<file path="src/rtl/game_countdown_timer_if.sv">
// ---------------------------------------------------------------------------
// game_countdown_timer_if
//   Groups the countdown timer's control pulses and display/status outputs.
//   master : the game controller side (drives tick/start/pause, reads status)
//   slave  : the countdown timer itself
// Signals
//   tick_1hz  one-cycle 1 Hz pulse from the seconds divider
//   start     one-cycle pulse: load preset and run
//   pause     one-cycle pulse: toggle RUN <-> PAUSED
//   min_tens, min_ones, sec_tens, sec_ones   BCD remaining time
//   running   high while counting
//   time_up   high once 00:00 is reached
//   expire    one-cycle pulse when 00:00 is reached
//   warn      remaining time at or below the warning threshold
// ---------------------------------------------------------------------------
interface game_countdown_timer_if;
    logic       tick_1hz;
    logic       start;
    logic       pause;
    logic [3:0] min_tens;
    logic [3:0] min_ones;
    logic [3:0] sec_tens;
    logic [3:0] sec_ones;
    logic       running;
    logic       time_up;
    logic       expire;
    logic       warn;

    modport master (
        output tick_1hz, start, pause,
        input  min_tens, min_ones, sec_tens, sec_ones,
        input  running, time_up, expire, warn
    );

    modport slave (
        input  tick_1hz, start, pause,
        output min_tens, min_ones, sec_tens, sec_ones,
        output running, time_up, expire, warn
    );
endinterface

</file>
<file path="src/rtl/game_countdown_timer.sv">
// ---------------------------------------------------------------------------
// game_countdown_timer
//   Match-length countdown. Loads a preset MM:SS (held as BCD digits for the
//   7-segment scanner) and counts down one second per tick_1hz pulse until
//   00:00, then flags time-up. Supports start/restart and pause/resume.
// Parameters
//   START_MM  preset minutes (0..99)
//   START_SS  preset seconds (0..59); 00:00 preset is illegal
//   WARN_SS   warning threshold in seconds (only used with TIMER_WARN_EN)
// Ports
//   clock     system clock
//   reset_n   asynchronous active-low reset
//   bus       game_countdown_timer_if.slave (control pulses, digits, status)
// Configuration macro
//   TIMER_WARN_EN  when defined, builds a 13-bit binary shadow down-counter
//                  and a registered warn flag; otherwise warn is tied to 0.
// ---------------------------------------------------------------------------
module game_countdown_timer #(
    parameter int START_MM = 2,
    parameter int START_SS = 0,
    parameter int WARN_SS  = 10
) (
    input  logic                   clock,
    input  logic                   reset_n,
    game_countdown_timer_if.slave  bus
);

    // Elaboration-time legality check of the preset.
    generate
        if ((START_MM > 99) || (START_MM < 0) || (START_SS > 59) || (START_SS < 0) ||
            ((START_MM == 0) && (START_SS == 0)) || (WARN_SS < 0)) begin : g_bad_param
            $error("game_countdown_timer: illegal START_MM/START_SS/WARN_SS");
        end
    endgenerate

    localparam logic [3:0] PRE_MT = 4'(START_MM / 10);
    localparam logic [3:0] PRE_MO = 4'(START_MM % 10);
    localparam logic [3:0] PRE_ST = 4'(START_SS / 10);
    localparam logic [3:0] PRE_SO = 4'(START_SS % 10);

    typedef enum logic [1:0] {
        ST_IDLE   = 2'd0,
        ST_RUN    = 2'd1,
        ST_PAUSED = 2'd2,
        ST_DONE   = 2'd3
    } state_e;

    state_e     state_q;
    logic [3:0] min_tens_q, min_ones_q, sec_tens_q, sec_ones_q;
    logic       running_q, time_up_q, expire_q;

    logic [3:0] min_tens_d, min_ones_d, sec_tens_d, sec_ones_d;
    logic       is_last_s;
    logic       dec_fire_s;

    // Start has top priority; a tick only counts in RUN with no start/pause.
    assign dec_fire_s = (state_q == ST_RUN) && !bus.start && !bus.pause && bus.tick_1hz;
    assign is_last_s  = (min_tens_q == 4'd0) && (min_ones_q == 4'd0) &&
                        (sec_tens_q == 4'd0) && (sec_ones_q == 4'd1);

    // BCD borrow chain: next digits after one decrement of the displayed time.
    always_comb begin
        min_tens_d = min_tens_q;
        min_ones_d = min_ones_q;
        sec_tens_d = sec_tens_q;
        sec_ones_d = sec_ones_q;
        if (sec_ones_q != 4'd0) begin
            sec_ones_d = sec_ones_q - 4'd1;
        end else begin
            sec_ones_d = 4'd9;
            if (sec_tens_q != 4'd0) begin
                sec_tens_d = sec_tens_q - 4'd1;
            end else begin
                sec_tens_d = 4'd5;
                if (min_ones_q != 4'd0) begin
                    min_ones_d = min_ones_q - 4'd1;
                end else begin
                    min_ones_d = 4'd9;
                    min_tens_d = min_tens_q - 4'd1;
                end
            end
        end
    end

    // Main FSM: state, BCD digits and registered status flags.
    always_ff @(posedge clock or negedge reset_n) begin
        if (!reset_n) begin
            state_q    <= ST_IDLE;
            min_tens_q <= PRE_MT;
            min_ones_q <= PRE_MO;
            sec_tens_q <= PRE_ST;
            sec_ones_q <= PRE_SO;
            running_q  <= 1'b0;
            time_up_q  <= 1'b0;
            expire_q   <= 1'b0;
        end else begin
            expire_q <= 1'b0;
            if (bus.start) begin
                // Start reloads the preset and runs from every state.
                state_q    <= ST_RUN;
                min_tens_q <= PRE_MT;
                min_ones_q <= PRE_MO;
                sec_tens_q <= PRE_ST;
                sec_ones_q <= PRE_SO;
                running_q  <= 1'b1;
                time_up_q  <= 1'b0;
            end else begin
                case (state_q)
                    ST_IDLE: begin
                        state_q <= ST_IDLE;
                    end
                    ST_RUN: begin
                        if (bus.pause) begin
                            state_q   <= ST_PAUSED;
                            running_q <= 1'b0;
                        end else if (dec_fire_s) begin
                            min_tens_q <= min_tens_d;
                            min_ones_q <= min_ones_d;
                            sec_tens_q <= sec_tens_d;
                            sec_ones_q <= sec_ones_d;
                            if (is_last_s) begin
                                state_q   <= ST_DONE;
                                running_q <= 1'b0;
                                time_up_q <= 1'b1;
                                expire_q  <= 1'b1;
                            end else begin
                                state_q <= ST_RUN;
                            end
                        end else begin
                            state_q <= ST_RUN;
                        end
                    end
                    ST_PAUSED: begin
                        if (bus.pause) begin
                            state_q   <= ST_RUN;
                            running_q <= 1'b1;
                        end else begin
                            state_q <= ST_PAUSED;
                        end
                    end
                    ST_DONE: begin
                        state_q <= ST_DONE;
                    end
                    default: begin
                        state_q   <= ST_IDLE;
                        running_q <= 1'b0;
                        time_up_q <= 1'b0;
                    end
                endcase
            end
        end
    end

    assign bus.min_tens = min_tens_q;
    assign bus.min_ones = min_ones_q;
    assign bus.sec_tens = sec_tens_q;
    assign bus.sec_ones = sec_ones_q;
    assign bus.running  = running_q;
    assign bus.time_up  = time_up_q;
    assign bus.expire   = expire_q;

`ifdef TIMER_WARN_EN
    localparam logic [12:0] PRE_SECS = 13'(START_MM * 60 + START_SS);
    localparam logic [12:0] WARN_LIM = 13'(WARN_SS);

    logic [12:0] rem_q;
    logic        warn_q;

    // Binary shadow of the remaining seconds drives the warning compare,
    // avoiding a BCD magnitude comparison.
    always_ff @(posedge clock or negedge reset_n) begin
        if (!reset_n) begin
            rem_q  <= PRE_SECS;
            warn_q <= 1'b0;
        end else if (bus.start) begin
            rem_q  <= PRE_SECS;
            warn_q <= 1'b0;
        end else if (dec_fire_s) begin
            rem_q  <= rem_q - 13'd1;
            // Reaching 00:00 enters DONE, where warn is cleared.
            warn_q <= (rem_q != 13'd1) && ((rem_q - 13'd1) <= WARN_LIM);
        end else begin
            rem_q  <= rem_q;
            warn_q <= warn_q;
        end
    end

    assign bus.warn = warn_q;
`else
    assign bus.warn = 1'b0;
`endif

endmodule

</file>
<file path="src/flat_wrapper.sv">
// flat-port wrapper written by rule: the top's interface ports become plain ports
module game_countdown_timer_flat 
#(
    parameter int START_MM = 2,
    parameter int START_SS = 0,
    parameter int WARN_SS  = 10
)
  (clock, reset_n, bus_tick_1hz, bus_start, bus_pause, bus_min_tens, bus_min_ones, bus_sec_tens, bus_sec_ones, bus_running, bus_time_up, bus_expire, bus_warn);
  game_countdown_timer_if bus_i ();
  input  logic clock;
  input  logic reset_n;
  input wire logic [$bits(bus_i.tick_1hz)-1:0] bus_tick_1hz;
  input wire logic [$bits(bus_i.start)-1:0] bus_start;
  input wire logic [$bits(bus_i.pause)-1:0] bus_pause;
  output wire logic [$bits(bus_i.min_tens)-1:0] bus_min_tens;
  output wire logic [$bits(bus_i.min_ones)-1:0] bus_min_ones;
  output wire logic [$bits(bus_i.sec_tens)-1:0] bus_sec_tens;
  output wire logic [$bits(bus_i.sec_ones)-1:0] bus_sec_ones;
  output wire logic [$bits(bus_i.running)-1:0] bus_running;
  output wire logic [$bits(bus_i.time_up)-1:0] bus_time_up;
  output wire logic [$bits(bus_i.expire)-1:0] bus_expire;
  output wire logic [$bits(bus_i.warn)-1:0] bus_warn;
  assign bus_i.tick_1hz = bus_tick_1hz;
  assign bus_i.start = bus_start;
  assign bus_i.pause = bus_pause;
  assign bus_min_tens = bus_i.min_tens;
  assign bus_min_ones = bus_i.min_ones;
  assign bus_sec_tens = bus_i.sec_tens;
  assign bus_sec_ones = bus_i.sec_ones;
  assign bus_running = bus_i.running;
  assign bus_time_up = bus_i.time_up;
  assign bus_expire = bus_i.expire;
  assign bus_warn = bus_i.warn;
  game_countdown_timer #(.START_MM(START_MM), .START_SS(START_SS), .WARN_SS(WARN_SS)) u_core (.clock(clock), .reset_n(reset_n), .bus(bus_i));
endmodule
</file>
<file path="config.mk">
export PLATFORM = asap7
export DESIGN_NAME = game_countdown_timer_flat
export DESIGN_NICKNAME = d
export VERILOG_FILES = /design/src/rtl/game_countdown_timer_if.sv /design/src/rtl/game_countdown_timer.sv /design/src/flat_wrapper.sv
export SDC_FILE = /design/constraint.sdc
export NUM_CORES = 1
export LEC_CHECK = 0
export BUFFER_PORTS_ARGS = -buffer_cell BUFx3_ASAP7_75t_R
export CORE_ASPECT_RATIO = 0.9
export CORE_UTILIZATION = 55
export CORNER = BC
export DETAILED_ROUTE_END_ITERATION = 8
export PLACE_DENSITY_LB_ADDON = 0.05
export SYNTH_ARGS = -nofsm -noshare
export SYNTH_HDL_FRONTEND = slang
export SYNTH_SLANG_ARGS = --single-unit
</file>
<file path="constraint.sdc">
# times in ps, capacitances in fF
create_clock -name clock -period 570 [get_ports clock]
set_input_delay 28.5 -clock clock [delete_from_list [all_inputs] [get_ports clock]]
set_output_delay 28.5 -clock clock [all_outputs]
set_load 2 [all_outputs]
</file>
<file path="asap7_excerpts/config.mk">
# From asap7/config.mk (excerpt)
# A value set with ?= is a default, which the design's own settings replace.
export DONT_USE_CELLS          = *x1p*_ASAP7* *xp*_ASAP7*
export DONT_USE_CELLS          += SDF* ICG*
export IO_PLACER_H             ?= M4
export IO_PLACER_V             ?= M5
export MIN_ROUTING_LAYER       ?= M2
export MIN_CLK_ROUTING_LAYER   ?= M4
export MAX_ROUTING_LAYER       ?= M7
</file>
<file path="asap7_excerpts/tech.lef">
# From asap7/lef/asap7_tech_1x_201209.lef (excerpt)
LAYER M1
  TYPE ROUTING ;
  DIRECTION VERTICAL ;
  PITCH 0.036 ;
  WIDTH 0.018 ;
END M1
LAYER M2
  TYPE ROUTING ;
  DIRECTION HORIZONTAL ;
  WIDTH 0.018 ;
  PITCH 0.045 0.036 ;
END M2
LAYER M3
  TYPE ROUTING ;
  DIRECTION VERTICAL ;
  PITCH 0.036 ;
  WIDTH 0.018 ;
END M3
LAYER M4
  TYPE ROUTING ;
  DIRECTION HORIZONTAL ;
  PITCH 0.048 ;
  WIDTH 0.024 ;
END M4
LAYER M5
  TYPE ROUTING ;
  DIRECTION VERTICAL ;
  PITCH 0.048 ;
  WIDTH 0.024 ;
END M5
LAYER M6
  TYPE ROUTING ;
  DIRECTION HORIZONTAL ;
  PITCH 0.064 ;
  WIDTH 0.032 ;
END M6
LAYER M7
  TYPE ROUTING ;
  DIRECTION VERTICAL ;
  PITCH 0.064 ;
  WIDTH 0.032 ;
  TYPE ROUTING ;
  DIRECTION VERTICAL ;
END M7
# From asap7/lef/asap7sc7p5t_28_R_1x_220121a.lef (excerpt)
SITE asap7sc7p5t
  CLASS CORE ;
  SIZE 0.054 BY 0.270 ;
END asap7sc7p5t
</file>
<file path="asap7_excerpts/setRC.tcl">
# From asap7/setRC.tcl (excerpt)
# kohm/um and fF/um, for estimates until the routed wires are extracted.
set_layer_rc -layer M2 -resistance 4.62311E-02 -capacitance 1.84542E-01
set_layer_rc -layer M3 -resistance 3.63251E-02 -capacitance 1.53955E-01
set_layer_rc -layer M4 -resistance 2.03083E-02 -capacitance 1.89434E-01
set_layer_rc -layer M5 -resistance 1.93005E-02 -capacitance 1.71593E-01
set_layer_rc -layer M6 -resistance 1.18619E-02 -capacitance 1.76146E-01
set_layer_rc -layer M7 -resistance 1.25311E-02 -capacitance 1.47030E-01
set_wire_rc -signal -resistance 3.23151E-02 -capacitance 1.73323E-01
set_wire_rc -clock -resistance 5.13971E-02 -capacitance 1.44549E-01
</file>
<file path="asap7_excerpts/cells.lib">
/* Parts of the Liberty data used for synthesis and timing (excerpt, values as in the source).
   Cells: for some kinds of gate, the type with the most instances after synthesis of the first run.
   Some cells of the worst setup path after synthesis of the first run are included. Delay tables
   are given for some arcs of that path, cut to the rows and columns near its slews and loads. All
   files have the units and conditions of the first. Other cells, attributes and tables are omitted.
   */
/* asap7/lib/NLDM/asap7sc7p5t_INVBUF_RVT_FF_nldm_220122.lib.gz */
library (asap7sc7p5t_INVBUF_RVT_FF_nldm_211120) {
  delay_model : table_lookup;
  capacitive_load_unit (1,ff);
  leakage_power_unit : "1pW";
  time_unit : "1ps";
  voltage_unit : "1V";
  nom_temperature : 0;
  nom_voltage : 0.77;
  operating_conditions (PVT_0P77V_0C) {
    process : 1;
    temperature : 0;
    voltage : 0.77;
  }
  cell (INVx1_ASAP7_75t_R) {
    area : 0.04374;
    leakage_power () {
      value : 32.6162;
    }
    pin (Y) {
      direction : output;
      function : "!A";
    }
    pin (A) {
      direction : input;
      capacitance : 0.683716;
    }
  }
}
/* asap7/lib/NLDM/asap7sc7p5t_OA_RVT_FF_nldm_211120.lib.gz */
library (asap7sc7p5t_OA_RVT_FF_nldm_211120) {
  cell (OA21x2_ASAP7_75t_R) {
    area : 0.10206;
    leakage_power () {
      value : 118.393;
    }
    pin (Y) {
      direction : output;
      function : "(A1 * B) + (A2 * B)";
    }
    pin (A1) {
      direction : input;
      capacitance : 0.618357;
    }
    pin (A2) {
      direction : input;
      capacitance : 0.64849;
    }
    pin (B) {
      direction : input;
      capacitance : 0.636321;
    }
  }
}
/* asap7/lib/NLDM/asap7sc7p5t_SIMPLE_RVT_FF_nldm_211120.lib.gz */
library (asap7sc7p5t_SIMPLE_RVT_FF_nldm_250407) {
  lu_table_template (delay_template_7x7) {
    variable_1 : input_net_transition;
    variable_2 : total_output_net_capacitance;
  }
  cell (AND2x2_ASAP7_75t_R) {
    area : 0.08748;
    cell_leakage_power : 91.3895;
    leakage_power () {
      value : 91.3895;
    }
    pin (Y) {
      direction : output;
      function : "(A * B)";
    }
    pin (A) {
      direction : input;
      capacitance : 0.565527;
    }
    pin (B) {
      direction : input;
      capacitance : 0.577011;
    }
  }
  cell (AND5x2_ASAP7_75t_R) {
    area : 0.2916;
    pin (Y) {
      direction : output;
      function : "(A * B * C * D * E)";
      timing () {
        related_pin : "C";
        timing_sense : positive_unate;
        timing_type : combinational;
        cell_rise (delay_template_7x7) {
          index_1 ("20, 40");
          index_2 ("5.76, 11.52, 23.04");
          values ( \
            "37.1542, 46.2272, 62.4061", \
            "39.9839, 49.1504, 65.3642" \
          );
        }
      }
      timing () {
        related_pin : "D";
        timing_sense : positive_unate;
        timing_type : combinational;
        cell_rise (delay_template_7x7) {
          index_1 ("10, 20");
          index_2 ("5.76, 11.52");
          values ( \
            "36.7205, 45.7916", \
            "38.3119, 47.3859" \
          );
        }
      }
      timing () {
        related_pin : "E";
        timing_sense : positive_unate;
        timing_type : combinational;
        cell_rise (delay_template_7x7) {
          index_1 ("10, 20");
          index_2 ("5.76, 11.52");
          values ( \
            "36.7176, 45.8078", \
            "37.9501, 47.04" \
          );
        }
      }
    }
    pin (A) {
      direction : input;
      capacitance : 1.08663;
    }
    pin (B) {
      direction : input;
      capacitance : 1.0386;
    }
    pin (C) {
      direction : input;
      capacitance : 1.07039;
    }
    pin (D) {
      direction : input;
      capacitance : 1.03709;
    }
    pin (E) {
      direction : input;
      capacitance : 1.02537;
    }
  }
  cell (OR2x6_ASAP7_75t_R) {
    area : 0.17496;
    pin (Y) {
      direction : output;
      function : "(A) + (B)";
      timing () {
        related_pin : "B";
        timing_sense : positive_unate;
        timing_type : combinational;
        cell_rise (delay_template_7x7) {
          index_1 ("10, 20, 40");
          index_2 ("2.88, 5.76");
          values ( \
            "16.9818, 18.8689", \
            "20.0821, 21.959", \
            "24.8918, 26.8262" \
          );
        }
      }
    }
    pin (A) {
      direction : input;
      capacitance : 1.11296;
    }
    pin (B) {
      direction : input;
      capacitance : 1.10821;
    }
  }
  cell (OR3x2_ASAP7_75t_R) {
    area : 0.10206;
    pin (Y) {
      direction : output;
      function : "(A) + (B) + (C)";
      timing () {
        related_pin : "C";
        timing_sense : positive_unate;
        timing_type : combinational;
        cell_rise (delay_template_7x7) {
          index_1 ("10, 20, 40");
          index_2 ("1.44, 2.88, 5.76");
          values ( \
            "14.0568, 16.3105, 20.375", \
            "16.7961, 19.055, 23.1142", \
            "20.5138, 22.815, 26.9135" \
          );
        }
      }
    }
    pin (A) {
      direction : input;
      capacitance : 0.654571;
    }
    pin (B) {
      direction : input;
      capacitance : 0.613134;
    }
    pin (C) {
      direction : input;
      capacitance : 0.643408;
    }
  }
}
/* asap7/lib/NLDM/asap7sc7p5t_SEQ_RVT_FF_nldm_220123.lib */
library (asap7sc7p5t_SEQ_RVT_FF_nldm_220123) {
  lu_table_template (delay_template_7x7) {
    variable_1 : input_net_transition;
    variable_2 : total_output_net_capacitance;
  }
  cell (DFFASRHQNx1_ASAP7_75t_R) {
    area : 0.37908;
    leakage_power () {
      value : 190.671;
    }
    pin (QN) {
      direction : output;
      function : "IQN";
      timing () {
        related_pin : "CLK";
        timing_sense : non_unate;
        timing_type : rising_edge;
        cell_rise (delay_template_7x7) {
          index_1 ("5, 10, 20");
          index_2 ("1.44, 2.88, 5.76");
          values ( \
            "40.4758, 46.3054, 55.9834", \
            "42.001, 47.8334, 57.5094", \
            "44.7092, 50.5411, 60.2201" \
          );
        }
      }
    }
    pin (CLK) {
      direction : input;
      capacitance : 0.503152;
    }
    pin (D) {
      direction : input;
      capacitance : 0.623429;
    }
    pin (RESETN) {
      direction : input;
      capacitance : 0.802909;
    }
    pin (SETN) {
      direction : input;
      capacitance : 1.16446;
    }
    ff (IQN,IQNN) {
      clear : "!SETN";
      clocked_on : "CLK";
      next_state : "!D";
      preset : "!RESETN";
    }
  }
}
</file>
======== The excerpt's cells in the synthesized netlist of the first run ========
cells by type
  cell              number  area (µm²)
  INVx1             24      1.050
  DFFASRHQNx1       21      7.961
  OA21x2            9       0.919
  AND2x2            7       0.612
  AND5x2            3       0.875
  OR2x6             1       0.175
  OR3x2             1       0.102
  other types (21)  60      6.488
  all cells         126     18.181

======== Slew, load and delay along the worst setup path after synthesis of the first run ========
Ideal clock, no wire load.
start of the path
  path type ............................... flip-flop to flip-flop
  launch clock arrival .................... 0.0 ps
arcs
  cell         pins     edges       input slew (ps)  load capacitance (fF)  cell delay (ps)  arrival at the output (ps)
  DFFASRHQNx1  CLK->QN  rise->rise  0.0              3.90                   48.2             48.2
  AND5x2       C->Y     rise->rise  33.3             2.89                   34.5             82.7
  AND5x2       D->Y     rise->rise  16.8             7.24                   40.1             122.8
  OR2x6        B->Y     rise->rise  29.1             5.12                   23.7             146.6
  AND5x2       E->Y     rise->rise  10.3             0.63                   28.7             175.2
  OR3x2        C->Y     rise->rise  10.5             0.62                   12.9             188.1
end of the path
  arrival ................................. 188.1 ps
  data required time ...................... 555.5 ps
  slack ................................... 367.3 ps

==> results by stage, run 1 <==
Critical path:
- The critical path's most frequent cell is AND5x2_ASAP7_75t_R.
- STA puts the critical path data required time at between 500 and 600 ps.
- The standard cell with the maximum stage delay on the critical path is DFFASRHQNx1_ASAP7_75t_R.
- The depth of the most critical reg-to-reg path is 5.
- Grouping stages by cell kind, the critical path spends the most delay in simple AND/OR/NAND/NOR gates.
- The critical setup path kind is reg -> reg.
- Along the worst path, the maximum fanout reaches 10.
- STA puts the critical path data arrival time at around 240 ps.
- The worst setup path is launched from a register.
- The setup slack of the worst register-to-register path is about 350 ps.
- STA classifies the critical path endpoint as a register.
- The capture point of the worst reg-to-reg path is u_core.bus.min_tens[1].
- The signal on the critical path passes through AND4x2 > AND5x2 > OR2x6 > AND5x2 > OR3x2.
- The number of buffers and inverters on the critical path is 0.
- The startpoint identified for the worst register-to-register timing path is u_core.bus.sec_ones[0].
- On the worst path, the slowest cell contributes a delay of ~62 ps.

CTS:
- Clock-pin slew was measured on the worst setup and hold paths at between 20 and 30 ps.
- The number of clock sinks is 21.
- The total number of H-tree levels is 1.
- The count of cells resized by post-cts repair is 0.
- The maximum clock path buffer count is 2.
- The later pin in the worst-skew pair is clocked with a latency of ~35 ps.
- TritonCTS built the clock tree.
- The CTS buffer count is 3.
- The cell sitting at the root of the clock tree is a BUFx2_ASAP7_75t_R.

Global routing:
- The combined global-route utilization of all metal layers is roughly 6.5%.
- The via count of the first global-routing pass came to approximately 1200.
- Entering global routing, the biggest net connects 22 pins.
- The aggregate global routing overflow is 0.
- The first global-routing pass estimated between 500 and 600 um of wire.

Hold path:
- The tightest min-delay check is of the in -> async type.

Synth:
- The synthesized design contains 21 register bits.
- The count of cell types in the netlist is 28.
- By area, the combinational part of the netlist is dominated by simple AND/OR/NAND/NOR gates.
- Of the total synthesized cell area, the portion taken by XOR and XNOR cells is roughly 4.4%.
- The adder-cell share of the synthesized area is 0%.
- The share of synthesized cell area in and, or, nand and nor gates is 22.2%.
- Summing the areas of all compound-gate instances in the mapped netlist gives between 15 and 20% of the synthesized area.
- The synthesized area per cell is about 0.14 sq um.
- For this run, the number of Yosys warnings is 1.
- Sequential cells were found to cover between 40 and 50% of the synthesized design area.
- The synthesized instance count is 126.
- After synthesis the cells add up to around 18 sq um.

Final layout:
- The leading cell type in the layout, fill and taps excluded is INVx1_ASAP7_75t_R.
- After filler insertion, the fill cell instance count of the layout stands at 169.
- The proportion of layout cells with a drive suffix above 1 is between 30% and 40%.
- From synthesis to final layout, the design area changed by 20.4%.
- The net count of the finished layout is around 170.
- 0 antenna diodes ended up in the layout.
- The top cell types in the final layout, fill and taps aside, are 24 x INVx1_ASAP7_75t_R, 23 x BUFx3_ASAP7_75t_R, 21 x DFFASRHQNx1_ASAP7_75t_R, 21 x TIEHIx1_ASAP7_75t_R, 9 x OA21x2_ASAP7_75t_R.

Placed design:
- Once detailed placement completed, the half-perimeter wirelength came to between 200 and 250 um.
- The count of buffers added on input and output ports is 23.
- Routability-driven placement finished with a final weighted congestion of slightly below 0.5.

Drt:
- In the routed layout, each cell is associated on average with a via count of roughly 6.2.
- Summing over every cut layer, the via total after detailed routing is between 1000 and 1500.
- After detailed routing, the average wire length per cell comes to roughly 1.5 um.
- After detailed routing, the number of remaining DRC violations is 0.
- The first detailed-routing pass took 3 iterations.
- The aggregate routed wire length is 301 um.
- In this run the remaining antenna-violating nets after routing total 0.
- The initial detailed-routing violation count is 29.

Timing:
- At the pin with the least slew margin, the transition time is approximately 55 ps.
- Setup repair after global routing left no endpoint under its margin.
- The number of pins with negative max-slew slack in the final report is 0.
- The total negative slack for setup checks is 0 ps.
- The number of hold-slack violations in the final timing report is 0.
- Based on the critical path, the design can be clocked at up to roughly 4.6 GHz.
- Setup violations remaining at the end of the flow were counted as 0.
- The clock arrives with approximately 3.2 ps of skew.
- Counting I/O delays and the setup requirement, the final critical path takes about 220 ps.
- In the finished design, the share of the clock period the worst path needs comes to about two fifths.
- Measured against its own limit, the worst slew margin works out to 82.9%.

Floorplanning:
- The die covers between 60 and 70 sq um.
- For this design the top-level I/O count stands at 25.
- The number of standard-cell rows in the floorplan is 19.
- For this configuration, the core starts out at a cell density of between 50% and 60%.
- In this run the standard cell core region covers ~30 sq um.
- In this run the vertical extent of the chip is between 7 and 8 um.
- The die width is ~8.1 um.

Power:
- The power per cell area is approximately 5700 nW/um^2.
- Across the VDD grid, the largest voltage drop is 1340 uV.
- The leakage power of the design is 0.0111 uW.
- The design draws approximately 120 uW.

Run:
- The reported max-cap violation count is 0.

Status:
- The run finished with clean final reports.
==> worst max path at each step <==
| stage | depth (start not counted) | slack [ps] | start | endpoint |
|---|---|---|---|---|
| after CTS | 5 | 351 | u_core.bus.sec_ones[0] | u_core.bus.min_tens[1] |
| after global placement | 5 | 357 | u_core.bus.sec_ones[0] | u_core.bus.min_tens[1] |
| after global routing | 5 | 346 | u_core.bus.sec_ones[0] | u_core.bus.min_tens[1] |
| after detailed placement | 5 | 354 | u_core.bus.sec_ones[0] | u_core.bus.min_tens[1] |
| after floorplan | 5 | 367 | u_core.bus.sec_tens[0] | u_core.bus.min_tens[1] |
| final | 5 | 351 | u_core.bus.sec_ones[0] | u_core.bus.min_tens[1] |
==> cell usage after synthesis <==
master / n / area share (%)
AND4x2_ASAP7_75t_R: 4 / 2.6
INVx1_ASAP7_75t_R: 24 / 5.8
OR2x2_ASAP7_75t_R: 1 / 0.48
DFFASRHQNx1_ASAP7_75t_R: 21 / 44
OA21x2_ASAP7_75t_R: 9 / 5.1
OAI21x1_ASAP7_75t_R: 2 / 1.3
AND5x2_ASAP7_75t_R: 3 / 4.8
AND2x2_ASAP7_75t_R: 7 / 3.4
OR3x2_ASAP7_75t_R: 1 / 0.56
AOI21x1_ASAP7_75t_R: 5 / 3.2
AO22x1_ASAP7_75t_R: 1 / 0.72
TIELOx1_ASAP7_75t_R: 1 / 0.24
NOR2x1_ASAP7_75t_R: 4 / 1.9
AOI211x1_ASAP7_75t_R: 2 / 1.9
XNOR2x2_ASAP7_75t_R: 5 / 4.4
AND3x1_ASAP7_75t_R: 4 / 1.9
AND5x1_ASAP7_75t_R: 3 / 1.9
OR3x1_ASAP7_75t_R: 1 / 0.48
AND4x1_ASAP7_75t_R: 4 / 2.2
BUFx2_ASAP7_75t_R: 5 / 2.0
OR2x6_ASAP7_75t_R: 1 / 0.96
AO221x1_ASAP7_75t_R: 1 / 0.80
OAI22x1_ASAP7_75t_R: 1 / 0.80
AO21x1_ASAP7_75t_R: 7 / 3.4
NAND2x1_ASAP7_75t_R: 2 / 0.96
OA211x2_ASAP7_75t_R: 4 / 2.6
TIEHIx1_ASAP7_75t_R: 1 / 0.24
BUFx6f_ASAP7_75t_R: 2 / 1.6
==> logic make-up after synthesis <==
kind of cell / count (synthesis)
other: 2
buffers and inverters: 31
AND/OR/NAND/NOR: 35
AO/OA/AOI/OAI: 32
XOR/XNOR: 5
flip-flops: 21
==> power by group <==
group | switching, uW | internal [uW] | leakage, uW
registers | 8.71 | 43.7 | 0.00223
clock network | 16.5 | 9.41 | 0.000174
logic | 22.1 | 24.5 | 0.00869
total | 47.4 | 77.6 | 0.0111
==> through the flow <==
step                cell area (sq um)  util, %  instances  setup WS (ps)  hold WS [ps]
floorplan                        19.1        -        146            367          2.71
global placement                 21.5     70.0        200            357          32.1
detailed placement               21.5     70.0        200            354          32.6
CTS                              21.9     71.2        205            351          5.24
global route                     21.9     71.2        205            346          4.61
finish                           21.9     71.2        205            351          4.76
==> repair_timing <==
action / CTS / global route
hold endpoints to repair: 21 / 0
hold buffers: 1 / 0
setup buffers: 0 / 0
==> sequential cells by signal, indices dropped and copies added (netlist names) <==
name,cells
u_core.bus.sec_tens,4
u_core.bus.running,1
u_core.bus.min_ones,4
u_core.bus.time_up,1
u_core.bus.expire,1
u_core.bus.sec_ones,4
u_core.bus.min_tens,4
u_core.state_q,2
==> cell type report <==
type	count	area [sq um]	share of cell area, %
Sequential cell	21	7.96	36.4
Tap cell	38	1.11	5.06
Clock buffer	4	0.292	1.33
Tie cell	22	0.962	4.40
Timing Repair Buffer	24	2.08	9.53
Multi-Input combinational cell	72	8.43	38.5
Inverter	24	1.05	4.80
==> per-layer routing <==
metal,vias up,track usage (%),wire (um)
M1,486,-,-
M2,688,14.0,110
M3,77,13.4,153
M4,21,1.49,23
M5,0,2.85,14
M6,0,0,0
M7,-,0,0
No activity file was read; power rests on OpenSTA's default activity.
==> run 2, diff against run 1 <==
==> constraint.sdc (replaced) <==
# times in ps, capacitances in fF
create_clock -name clock -period 220 [get_ports clock]
set_input_delay 11 -clock clock [delete_from_list [all_inputs] [get_ports clock]]
set_output_delay 11 -clock clock [all_outputs]
set_load 2 [all_outputs]
==> results by stage, run 2 (same netlist as run 1, synthesis figures left out) <==
Status:
- The flow ran to the end, and the final reports show no timing, DRC or antenna violations.

CTS:
- The CTS buffer count is 3.
- TritonCTS built the clock tree.
- The cell sitting at the root of the clock tree is a BUFx2_ASAP7_75t_R.
- After clock tree synthesis, the clock-pin slew on the worst setup and hold paths is roughly 25 ps.
- The number of clock sinks is 21.
- Clock latency on the worst-skew pair, taken at its later pin, is around 34 ps.
- The total number of H-tree levels is 1.
- The buffer count from post-CTS setup fixing is 0.
- The maximum clock path buffer count is 2.

Critical path:
- The signal on the critical path passes through AND5x2 > AND5x2 > OR2x6 > AND5x2 > OR3x2.
- The critical path's most frequent cell is AND5x2_ASAP7_75t_R.
- The arrival time at the worst endpoint is 223 ps.
- Of all nets on the critical path, the largest fanout is 7.
- The capture point of the worst reg-to-reg path is u_core.bus.min_tens[1].
- STA classifies the critical path startpoint as a register.
- The critical path capture point type is a register.
- The depth of the most critical reg-to-reg path is 5.
- The worst setup path is of the reg -> reg kind.
- The slowest stage of the critical path belongs to the cell DFFASRHQNx1_ASAP7_75t_R.
- STA puts the critical path data required time at around 240 ps.
- The kind of cell with the highest combined delay along the critical path is simple AND/OR/NAND/NOR gates.
- The reg-to-reg startpoint is u_core.bus.sec_tens[1].
- The setup check on the worst reg-to-reg path leaves a slack of between 20 and 25 ps.
- The number of buffers and inverters on the critical path is 0.
- The delay of the slowest cell on the worst path is around 51 ps.

Drt:
- Wire segments on M4 add up to around 25 um in the final route.
- The first-pass iteration count of the detailed router is 3.
- The M3 wire length is 181 um.
- In the routed layout, each cell is associated on average with a via count of 6.13.
- After detailed routing, the average wire length per cell comes to about 1.6 um.
- The aggregate routed wire length is between 300 and 400 um.
- The total number of vias is about 1300.
- The number of remaining DRC errors is 0.
- The routed length on M2 is 119 um.
- The initial detailed-routing violation count is 23.
- The number of nets with antenna violations after routing is 0.

Timing:
- For this run, the top clock speed supported by timing is about 5.0 GHz.
- The headroom to the max-slew limit is 78.6%.
- The clock skew after layout is 2.59 ps.
- After layout, the minimum clock period comes to 199 ps.
- The transition time at the pin with the least slew margin is just under 70 ps.
- Setup repair after global routing left no endpoint under its margin.
- Setup violations remaining at the end of the flow were counted as 0.
- The number of hold-slack violations in the final timing report was 0.
- The number of pins with negative max-slew slack in the final report is 0.
- The worst path uses 90.4% of the clock period.
- The total negative slack for setup checks is 0 ps.

Global routing:
- Global routing used 7.24% of the available tracks across all layers.
- The via count of the first global-routing pass is around 1200.
- Summed over all layers, the global routing overflow is 0.
- The pin count of the biggest net entering global routing is 22.
- The wire length of the first global-routing pass is between 500 and 600 um.

Placed design:
- Once placement completed, the tool counted placed cells totaling roughly 210.
- The HPWL reported at the end of detailed placement is between 200 and 300 um.
- Routability-driven placement finished with a final weighted congestion of 0.491.
- The number of buffers inserted by port buffering is 23.

Hold path:
- The destination of the worst hold path is u_core.bus.sec_tens[3].
- The tightest min-delay check is of the in -> reg type.
- The start point of the worst hold path is bus_start.
- The worst hold path passes through 3 cells.

Final layout:
- After the last flow step, the layout net total stands at ~180.
- The number of cells in the finished layout apart from fillers is approximately 220.
- The proportion of layout cells with a drive suffix above 1 is about two fifths.
- The library cell used most frequently in the layout, excluding fill and tap cells, is BUFx3_ASAP7_75t_R.
- The area growth from synthesis to layout is 24.9%.
- In the layout the commonest cells are 30 x BUFx3_ASAP7_75t_R, 24 x INVx1_ASAP7_75t_R, 21 x DFFASRHQNx1_ASAP7_75t_R, 21 x TIEHIx1_ASAP7_75t_R, 9 x OA21x2_ASAP7_75t_R.
- 0 antenna diodes ended up in the layout.

Floorplanning:
- 25 I/O pins were placed.
- The full die area is 60.1 sq um.
- The die boundary height is 7.45 um.
- Once the floorplan was initialized, standard cells occupied 59.1% of the core.
- The core region is between 30 and 40 sq um.
- The number of standard-cell rows in the floorplan is 19.
- The die is 8.06 um wide.

Run:
- The reported max-cap violation count is 0.

Power:
- In this run the power density over the cells is roughly 15000 nW/um^2.
- The leakage power of the design is roughly 0.012 uW.
- The worst vdd rail ir drop is around 3400 uV.
## run 2: area by class of cell
type	instances	area [sq um]
clock buffer	4	0.292
multi-input combinational	72	8.43
sequential	21	7.96
timing repair buffer	34	2.92
tie	22	0.962
inverter	24	1.05
fill	161	8.03
tap	38	1.11
## run 2: worst max-delay path by stage
stage	startpoint	endpoint	slack (ps)	depth (start not counted)
2_1_floorplan	u_core.bus.sec_tens[0]	u_core.bus.min_tens[1]	17	5
5_1_grt	u_core.bus.sec_tens[1]	u_core.bus.min_tens[1]	18	5
3_3_place_gp	u_core.bus.sec_tens[3]	u_core.bus.min_tens[1]	26	5
6_report	u_core.bus.sec_tens[1]	u_core.bus.min_tens[1]	21	5
3_5_place_dp	u_core.bus.sec_tens[1]	u_core.bus.min_tens[1]	24	5
4_1_cts	u_core.bus.sec_ones[3]	u_core.bus.min_tens[1]	22	5
## run 2: tightest hold or removal path, stage by stage
cell and delay [ps]:
BUFx2_ASAP7_75t_R 10, BUFx3_ASAP7_75t_R 19, AOI211x1_ASAP7_75t_R 12
## run 2: metrics by stage
stage / util [%] / hold slack (ps) / area [sq um] / setup slack, ps / power, uW
2_1_floorplan: - / -14.8 / 19.1 / 17.3 / 231
3_3_place_gp: 72.0 / 14.3 / 22.1 / 26.0 / 263
3_5_place_dp: 72.0 / 15.1 / 22.1 / 23.5 / 267
4_1_cts: 73.9 / 3.54 / 22.7 / 21.8 / 333
5_1_grt: 73.9 / 2.01 / 22.7 / 17.8 / 344
6_report: 73.9 / 4.40 / 22.7 / 21.0 / 332
## run 2: report_power, final
group / leakage [uW] / total [uW] / switching, uW / internal, uW
registers: 0.00223 / 134 / 21.2 / 113
clock network: 0.000174 / 66.5 / 42.1 / 24.4
logic: 0.00967 / 131 / 62.6 / 68.3
## run 2: timing repair
item	4_1_cts	5_1_grt
resized for setup	0	0
setup endpoints to repair	0	0
hold buffers	4	0
endpoints found under the hold margin	25	0
## run 2: metal layers
| layer | track usage, % | part of all wire, % | vias up |
|---|---|---|---|
| M7 | 0 | 0 | - |
| M6 | 0 | 0 | 0 |
| M5 | 2.71 | 4.4 | 0 |
| M4 | 2.03 | 7.3 | 20 |
| M3 | 15.8 | 53 | 75 |
| M2 | 14.7 | 35 | 718 |
| M1 | - | - | 506 |
